### src/rtl/spi.sv
// SPI mode-0 slave with 8-bit frames, MSB first, driven entirely from the system clock.
// The external sck is sampled and its edges are detected locally; the byte in flight is tracked by bit_cnt.
module spi (
  input  logic       clk,
  input  logic       rst,
  input  logic       sck,
  input  logic       ss,
  input  logic       mosi,
  output logic       miso,
  input  logic [7:0] din,
  output logic [7:0] dout,
  output logic       busy
);

  logic       sck_q;
  logic       sck_q2;
  logic [2:0] bit_cnt;
  logic [7:0] rx_shift;
  logic [7:0] tx_shift;
  logic       rise;
  logic       fall;
  logic       idle;

  assign rise = sck_q & ~sck_q2;
  assign fall = ~sck_q & sck_q2;
  assign idle = ~sck_q & (bit_cnt == 3'd0);

  // sck sampling stages: sck_q feeds busy directly, sck_q2 only serves edge detection
  always_ff @(posedge clk or negedge rst) begin
    if (!rst) begin
      sck_q  <= 1'b0;
      sck_q2 <= 1'b0;
    end else begin
      sck_q  <= sck;
      sck_q2 <= sck_q;
    end
  end

  // receive path: deselect discards any partial byte
  always_ff @(posedge clk or negedge rst) begin
    if (!rst) begin
      bit_cnt  <= 3'd0;
      rx_shift <= 8'h00;
    end else if (ss) begin
      bit_cnt  <= 3'd0;
      rx_shift <= 8'h00;
    end else if (rise) begin
      bit_cnt  <= bit_cnt + 3'd1;
      rx_shift <= {rx_shift[6:0], mosi};
    end
  end

  always_ff @(posedge clk or negedge rst) begin
    if (!rst) begin
      dout <= 8'h00;
    end else if (!ss && rise && (bit_cnt == 3'd7)) begin
      dout <= {rx_shift[6:0], mosi};
    end
  end

  // transmit path: reload from din while idle so bit 7 is ready before the first rise
  always_ff @(posedge clk or negedge rst) begin
    if (!rst) begin
      tx_shift <= 8'h00;
    end else if (idle) begin
      tx_shift <= din;
    end else if (!ss && fall) begin
      tx_shift <= {tx_shift[6:0], 1'b0};
    end
  end

  assign miso = ~ss & tx_shift[7];
  assign busy = sck_q | (bit_cnt != 3'd0);

endmodule

### config.mk
export PLATFORM = asap7
export DESIGN_NAME = spi
export DESIGN_NICKNAME = d
export VERILOG_FILES = /design/src/rtl/spi.sv
export SDC_FILE = /design/constraint.sdc
export NUM_CORES = 1
export LEC_CHECK = 0
export BUFFER_PORTS_ARGS = -buffer_cell BUFx2_ASAP7_75t_R
export CELL_PAD_IN_SITES_DETAIL_PLACEMENT = 0
export CELL_PAD_IN_SITES_GLOBAL_PLACEMENT = 2
export CORE_MARGIN = 2
export CORE_UTILIZATION = 39
export CORNER = BC
export DETAILED_ROUTE_END_ITERATION = 8
export PLACE_DENSITY = 0.81
export SYNTH_ARGS = -nofsm -noshare
export SYNTH_HDL_FRONTEND = slang
export SYNTH_SLANG_ARGS = --single-unit
### constraint.sdc
# times in ps, capacitances in fF
create_clock -name clk -period 230 [get_ports clk]
set_clock_uncertainty 10 [all_clocks]
set_input_delay 11.5 -clock clk [delete_from_list [all_inputs] [get_ports clk]]
set_output_delay 11.5 -clock clk [all_outputs]
set_load 0.5 [all_outputs]
==> flow_metrics.tcl, run 1 <==
set metrics [dict create \
    clkLatencyLatePin_ps 38 \
    postCtsSetupBuffers 0 \
    syn_to_final_growth_pct 33.1 \
    power.total_mw 0.321 \
    drive_gt1_share_pct 39.3 \
    grt-ovfl-total 0 \
    wire_per_inst_um 1.32 \
    reg2reg_from "bit_cnt[0]" \
    grt_pass1_vias 1238 \
    end_kind "primary output" \
    start_kind "flop" \
    setup-tns-final_ps 0 \
    synth_cell_types 24 \
    antennaDiodeCount 0 \
    leakage_nw 11.5 \
    drt-pass1-iter-count 3 \
    max_slew.worst_pin.slew_ps 88.2 \
    io_buffers 22 \
    place.gp.congestion 0.504 \
    clk_pin_slew_ps 34 \
    ctsLongestPathBuffers 2 \
    die_area_um2 120 \
    drc 0 \
    hpwl_um 236 \
    power_density_mw_per_mm2 12900 \
    fin_area_um2 25.0 \
    arrival_ps 177 \
    tritoncts "built" \
    holdCritStartpoint "din[3]" \
    fmax_ghz 5.04 \
    initial_core_util_pct 40.5 \
    wirelength_um 317 \
    slew_headroom_pct 72.4 \
    track_usage_pct 3.37 \
    setup_viol 0 \
    hold_path.class "in -> reg" \
    peakVddDrop_v 0.00278 \
    nFillCells 257 \
    period_needed_ps 198 \
    viasPerCell 5.36 \
    timing.rr.end "dout[6]" \
    syn_area_um2 18.8 \
    status "completed" \
    hold_viol_final 0 \
    max_cap_viol_count 0 \
    fin_nets 205 \
    ys_seq_elements 28 \
    first_iter_violations 53 \
    core-area_um2 46.3 \
    post-synth-top-area-cell "DFFASRHQNx1" \
    postSynthCellCount 114 \
    dpl_cell_area_um2 22.6 \
    worst_ep_required_time_ps 209 \
    min_to "tx_shift[3]" \
    die_w_um 10.9 \
    maxSlewViolCount 0 \
    die_h_um 10.9 \
    rows 25 \
    crit_fanout 14 \
    min_path_cells 5 \
    io_pins 23 \
    yosysWarnings 1 \
    numCtsBuffers 3 \
    rr_worst_depth 4 \
    htreeDepth 1 \
    rsz0062_at_grt "false" \
    ant_nets 0 \
    criticalPathCategory "reg -> out" \
    ys_top_cells_by_area "DFFASRHQNx1, AOI21x1, OAI22x1" \
    cts_sinks 28 \
    clockRootBuffer "BUFx2" \
    netlist.area_leader.share_pct 56.6 \
    syn_avg_cell_area_um2 0.165 \
    reg2reg_slack_ps 41 \
    grt_first_pass_wirelength_um 542 \
    vias 1292 \
    finalCritPeriodShare_pct 86.2 \
    grt_max_degree 29 \
    ys_seq_area_share_pct 56.6 \
]
## worst max-delay path by stage
stage	startpoint	to	slack [ps]	cells after the start
5_1_grt	bit_cnt[0]	busy	24	3
3_5_place_dp	bit_cnt[0]	dout[2]	46	4
2_1_floorplan	sck_q2	dout[0]	55	5
3_3_place_gp	bit_cnt[0]	dout[2]	51	4
4_1_cts	bit_cnt[0]	busy	30	3
6_report	bit_cnt[0]	busy	32	3
## critical path, cell delays in order, from the launching register on
cell and delay, ps:
DFFASRHQNx1 60, AND4x2 48, INVx1 13, BUFx2 16
## synth_stat cells
master / count
AND4x2: 1
BUFx4f: 1
DFFASRHQNx1: 28
OR3x1: 3
AO32x1: 1
AOI21x1: 13
OR4x1: 2
OA21x2: 1
XNOR2x2: 1
BUFx6f: 2
AO21x1: 2
INVx1: 16
NAND2x1: 7
AND2x2: 8
OA211x2: 7
OR2x2: 1
OAI21x1: 2
OAI22x1: 7
BUFx3: 1
TIEHIx1: 1
AND3x1: 3
BUFx2: 1
AO21x2: 1
NOR2x1: 4
## per-layer routing
layer,GRT usage [%],vias to the layer above,wire (µm)
M7,0,-,0
M6,0,0,0
M5,1.32,0,14
M4,1.22,20,22
M3,6.92,52,162
M2,6.90,713,118
M1,-,507,-
## cells in the final DEF (no fill, tap or decap), types with 2 or more instances in the layout
cell type,netlist,routed
BUFx2,1,52
AO21x1,2,2
AOI21x1,13,13
TIEHIx1,1,28
OR3x1,3,3
NOR2x1,4,4
AND3x1,3,3
DFFASRHQNx1,28,28
OR4x1,2,2
NAND2x1,7,7
OA211x2,7,7
INVx1,16,16
BUFx3,1,2
AND2x2,8,8
OAI21x1,2,2
OAI22x1,7,7
## repair_timing
item                                    in CTS  in global routing
resized for setup                            0                  0
endpoints found under the setup margin       0                  0
endpoints found under the hold margin       42                  3
hold buffers                                24                  3
## where the power goes
part / total (mW) / switching (mW) / leakage (nW) / internal [mW]
Combinational: 0.0652 / 0.0331 / 8.02 / 0.0320
Clock: 0.0905 / 0.0529 / 0.283 / 0.0376
Sequential: 0.165 / 0.0108 / 3.23 / 0.155
## flip-flops by register name, summed over array words and instances (netlist names)
| signal | cells |
|---|---|
| bit_cnt | 3 |
| sck_q2 | 1 |
| rx_shift | 7 |
| dout | 8 |
| tx_shift | 8 |
| sck_q | 1 |
## kinds of logic (layout without fill, tap and decap cells)
group / after synthesis / in the layout / share of synthesized area, %
compound gates: 34 / 34 / 21.8
xor+xnor: 1 / 1 / 0.855
buf+inv: 21 / 71 / 6.76
flops: 28 / 28 / 56.6
other cells: 1 / 28 / 0.233
simple gates: 29 / 29 / 13.8
## through the flow
step | setup WS, ps | util (%) | hold slack (ps) | cells
detailed placement | 46.3 | 48.9 | 2.67 | 210
global route | 24.4 | 54.0 | 0.0516 | 241
global placement | 50.7 | 48.9 | 2.63 | 210
CTS | 30.4 | 53.5 | 0.0607 | 238
floorplan | 54.5 | - | -15.4 | 141
finish | 31.8 | 54.0 | 1.65 | 241
## cell type report
type                    instances  area, µm²  area share, %
clock buffers                   4      0.394           1.58
inverters                      16      0.700           2.80
multi-input cells              64       6.84           27.4
flip-flops and latches         28       10.6           42.5
well taps                      50       1.46           5.84
tie cells                      28       1.22           4.90
repair buffers                 51       3.75           15.0
No activity file was read; power rests on OpenSTA's default activity.
==> inputs of run 2 (changes only) <==
- ABC_AREA: unset -> 1
==> run 2 against run 1 <==
Maximum frequency fell by 11%. First-iteration DRC count shrank 77%. Non-clock buffer count is 7 higher. Clock power fell by 22%. Cell count rose by 16%. Clock-buffer cell count shrank 1. Worst setup slack got worse by 24 ps. Synthesized area up 16%. Global-route usage increased by 0.22 points. Synthesized cell count rose by 22%. Sequential power rose by 21%. Wire length grew 18%. Highest routed layer unchanged.
==> flow_metrics.tcl, run 2 <==
set metrics [dict create \
    status "completed" \
    synthArstFlopShare_pct 100 \
    timing.rr.end "tx_shift[4]" \
    numCtsBuffers 3 \
    setup_ws_ps 7.88 \
    worst_ep_required_time_ps 209 \
    hpwl_um 280 \
    end_kind "primary output" \
    wirelength_um 375 \
    hold_path.class "in -> async" \
    cpMostUsedCell "NAND2x2" \
    fin_area_um2 28.6 \
    ys_top_cells_by_area "DFFASRHQNx1, OAI21x1, INVx1" \
    ctsResizeCount 0 \
    cp_slowest_cell "DFFASRHQNx1" \
    dr_wl_m4_um 24 \
    drt-pass1-iter-count 2 \
    finalCritPeriodShare_pct 96.6 \
    max_cap_viol_count 0 \
    utilization_pct 53.1 \
    fin_hold_ws_ps 6.33 \
    m3_length_um 190 \
    arrival_ps 201 \
    netlist.area_leader.share_pct 48.6 \
    power_frac_comb_pct 43.1 \
    reg2reg_slack_ps 29 \
    die_area_um2 132 \
    reg2reg_from "sck_q" \
    final_cell_mix "BUFx2, DFFASRHQNx1, TIEHIx1" \
    grt_pass1_vias 1456 \
    power_frac_clock_pct 14.9 \
    path_cells "NAND2x2 -> INVx3 -> NAND2x2 -> BUFx2" \
    track_usage_pct 3.60 \
    wire_per_inst_um 1.34 \
    p_switching_mw 0.198 \
    syn_area_um2 21.8 \
    place.gp.congestion 0.525 \
    switching_share_pct 41.7 \
    criticalPathCategory "reg -> out" \
    nFillCells 302 \
    die_w_um 11.5 \
    grt_first_pass_wirelength_um 645 \
    dpl_cell_area_um2 25.8 \
    grt_util_m3_pct 7.55 \
    cp_slowest_stage_delay_ps 67 \
    clk_pin_slew_ps 32 \
    intPower_mw 0.277 \
    fin_nets 240 \
    rr_worst_depth 6 \
    drive_gt1_share_pct 35.6 \
    path_buf_inv 2 \
    postCtsHoldBufs 36 \
    core-area_um2 53.9 \
    grt_use_m2_pct 7.13 \
    cts_sinks 28 \
    max_slew.worst_pin.slew_ps 92.9 \
    clockRootBuffer "BUFx2" \
    first_iter_violations 12 \
    slew_headroom_pct 71.0 \
    cp_top_family "flip-flops" \
    leakage_nw 12.5 \
    peakVddDrop_v 0.00338 \
    io_buffers 22 \
    postSynthCellCount 139 \
    final_common_cell "BUFx2" \
    ys_seq_area_share_pct 48.6 \
    fmax_ghz 4.50 \
    post-synth-top-area-cell "DFFASRHQNx1" \
    power_density_mw_per_mm2 16600 \
    busiest_layer "M3" \
    viasPerCell 5.27 \
    io_pins 23 \
    die_h_um 11.5 \
    grt_max_degree 29 \
    start_kind "flop" \
    rsz0062_at_grt "false" \
    hold_viol_final 0 \
    rows 27 \
    wl_m2_um 142 \
    clkLatencyLatePin_ps 37 \
    yosysWarnings 1 \
    synth_cell_types 20 \
    vias 1471 \
    crit_fanout 15 \
    period_needed_ps 222 \
    p_seq_share_pct 42.0 \
    syn_to_final_growth_pct 31.1 \
    ant_nets 0 \
    grt-ovfl-total 0 \
    synth.most_common_cell "DFFASRHQNx1" \
    maxSlewViolCount 0 \
    ys.flop_type "DFFASRHQNx1" \
    tritoncts "built" \
    postCtsSetupBuffers 0 \
    ys_seq_elements 28 \
    ys_top_cells_by_count "DFFASRHQNx1, INVx1, OAI21x1" \
    initial_core_util_pct 40.5 \
    antennaDiodeCount 0 \
    top_regs "dout x8, tx_shift x8, rx_shift x7" \
    grt_use_m4_pct 1.31 \
    setup-tns-final_ps 0 \
    htreeDepth 1 \
    setup_viol 0 \
    ctsLongestPathBuffers 2 \
    syn_avg_cell_area_um2 0.157 \
    drc 0 \
    pre_cts_ws_ps 43.8 \
]
## run 2: power by group through the flow
stage          Combinational (mW)  Clock, mW  Sequential (mW)
4_1_cts                     0.205     0.0727            0.199
3_5_place_dp                0.184          0            0.203
2_1_floorplan               0.168          0            0.201
5_1_grt                     0.215     0.0758            0.201
3_3_place_gp                0.182          0            0.203
6_report                    0.204     0.0706            0.199
## run 2: logic make-up after synthesis
logic type	Yosys count	share of synthesized area, %
compound gates	43	23.4
buf+inv	33	9.15
other cells	1	0.200
simple gates	34	18.6
flops	28	48.6
## run 2: per-layer routing
layer / share of wire (%) / up-vias
M7: 0 / -
M6: 0 / 0
M5: 4.5 / 0
M4: 6.4 / 15
M3: 51 / 49
M2: 38 / 822
M1: - / 585
## run 2: final cells by class
class	instances	area, µm²	area share (%)
inverters	31	1.59	5.55
multi-input cells	77	9.17	32.0
tie cells	28	1.22	4.28
flip-flops and latches	28	10.6	37.1
well taps	54	1.57	5.50
repair buffers	58	4.23	14.8
clock buffers	3	0.219	0.764
## run 2: worst reg2reg max path, delay by kind of cell (launching register included)
family	cells	stage delay, ps
flip-flops	1	67
AND/OR/NAND/NOR	3	78
AO/OA/AOI/OAI	1	8
buffers and inverters	2	25
## run 2: metrics by stage
stage | total power [mW] | cells
after global routing | 0.492 | 279
after detailed placement | 0.388 | 240
final | 0.474 | 279
after CTS | 0.477 | 279
after floorplan | 0.369 | 166
after global placement | 0.385 | 240
## run 2: how the worst max path moves through the flow
| stage | slack (ps) | cells after the start | from | end |
|---|---|---|---|---|
| after floorplan | 60 | 6 | sck_q | tx_shift[1] |
| after global placement | 48 | 5 | sck_q | tx_shift[2] |
| after detailed placement | 44 | 5 | sck_q | tx_shift[5] |
| after CTS | 8 | 4 | sck_q | busy |
| after global routing | 0.5 | 4 | sck_q | busy |
| final | 8 | 4 | sck_q | busy |
==> inputs of run 3 (changes only) <==
- BUFFER_PORTS_ARGS: -buffer_cell BUFx2_ASAP7_75t_R -> -buffer_cell BUFx4_ASAP7_75t_R
- PLACE_DENSITY: 0.81 -> unset
- PLACE_DENSITY_LB_ADDON: unset -> 0.1
==> run 3 against run 2 <==
The flow now finishes with violations (hold timing). Worst setup slack worse by 1.2 ps. Die area stayed put. Core utilization is 0.32 points higher. Combinational power is 3% lower. Largest power group is now sequential cells.
==> flow_metrics.tcl, run 3 (synthesized netlist as in run 2, its figures left out) <==
set metrics [dict create \
    io_buffers 22 \
    utilization_pct 53.4 \
    ant_nets 0 \
    grt_max_degree 29 \
    hold_viol_final 5 \
    core-area_um2 53.9 \
    fmax_ghz 4.48 \
    htreeDepth 1 \
    max_cap_viol_count 0 \
    wire_per_inst_um 1.31 \
    max_slew.worst_pin.slew_ps 92.3 \
    top_regs "dout x8, tx_shift x8, rx_shift x7" \
    criticalPathCategory "reg -> out" \
    violations "hold timing" \
    rows 27 \
    period_needed_ps 223 \
    antennaDiodeCount 0 \
    drt-pass1-iter-count 2 \
    final_cell_mix "BUFx2, DFFASRHQNx1, TIEHIx1" \
    finalCritPeriodShare_pct 97.1 \
    worst_ep_required_time_ps 209 \
    drive_gt1_share_pct 33.2 \
    grt-ovfl-total 0 \
    power.total_mw 0.490 \
    clockRootBuffer "BUFx2" \
    fin_nets 231 \
    die_w_um 11.5 \
    hold_path.class "in -> async" \
    slew_headroom_pct 71.1 \
    first_iter_violations 34 \
    wirelength_um 354 \
    crit_fanout 15 \
    die_h_um 11.5 \
    initial_core_util_pct 40.5 \
    grt_first_pass_wirelength_um 634 \
    numCtsBuffers 3 \
    vias 1349 \
    final_common_cell "BUFx2" \
    start_kind "flop" \
    grt_pass1_vias 1374 \
    cts_sinks 28 \
    hpwl_um 268 \
    arrival_ps 202 \
    die_area_um2 132 \
    viasPerCell 4.98 \
    power_density_mw_per_mm2 17000 \
    place.gp.congestion 0.522 \
    peakVddDrop_v 0.00397 \
    end_kind "primary output" \
    setup-tns-final_ps 0 \
    syn_to_final_growth_pct 31.9 \
    ctsLongestPathBuffers 2 \
    leakage_nw 13.0 \
    io_pins 23 \
    drc 0 \
    clk_pin_slew_ps 34 \
    tritoncts "built" \
    status "complete, but fails checks" \
    maxSlewViolCount 0 \
    track_usage_pct 3.57 \
    fin_hold_ws_ps -2.28 \
    setup_viol 0 \
    clkLatencyLatePin_ps 38 \
    rsz0062_at_grt "false" \
]
==> run 3: changes by cell type in the layout (fill, tap and decap cells not counted) <==
cell | before | now
BUFx2 | 61 | 29
BUFx4 | 0 | 22
BUFx3 | 0 | 1
BUFx8 | 0 | 1
==> run 3: path summary, 6_finish.rpt <==
kind                                  start     endpoint  slack [ps]  cells after the start
worst min register to register  rx_shift[2]      dout[3]          26                      1
worst min-delay path                    rst      dout[0]          -2                      3
max in group asynchronous               rst  tx_shift[5]         188                      3
worst max register to register        sck_q      dout[4]          39                      5
min in group clk                       mosi      dout[0]         0.9                      5
worst max-delay path                  sck_q         busy           7                      4
==> run 3: metal layers <==
layer	GRT usage [%]	routed length, µm	vias to the layer above
M1	-	-	568
M2	7.88	139	727
M3	7.25	184	43
M4	1.10	21	11
M5	1.01	8	0
M6	0	0	0
M7	0	0	-
==> run 3: metrics by stage <==
stage | std cells | cell area [µm²] | setup WS, ps | hold slack [ps]
floorplan | 166 | 23.0 | 59.5 | -15.4
global placement | 240 | 26.4 | 48.2 | 7.89
detailed placement | 240 | 26.4 | 45.6 | 7.83
CTS | 269 | 28.6 | 0.773 | 0.441
global route | 271 | 28.8 | 0.568 | 0.273
finish | 271 | 28.8 | 6.67 | -2.28
==> run 3: where the power goes <==
group	switching, mW	internal, mW	total [mW]	leakage [nW]
registers	0.0223	0.177	0.199	2.99
clock network	0.0550	0.0376	0.0926	0.283
logic	0.119	0.0785	0.198	9.70
total	0.197	0.293	0.490	13.0
==> run 3: area by class of cell <==
cell class	instances	area, µm²
fill	302	25.1
sequential	28	10.6
multi-input combinational	77	9.17
timing repair buffer	49	4.23
inverter	31	1.59
tap	54	1.57
tie	28	1.22
clock buffer	4	0.394
==> run 3: worst max-delay path, stage by stage, from the launching register on <==
cell and delay [ps]:
DFFASRHQNx1 63, NAND2x2 24, INVx3 8, NAND2x2 33
BUFx4 32
==> run 3: what timing repair did <==
item                                    CTS  global route
endpoints found under the hold margin    40             1
endpoints found under the setup margin    0             1
gates resized for setup                   0             0
hold buffers                             25             1
setup buffers                             0             1
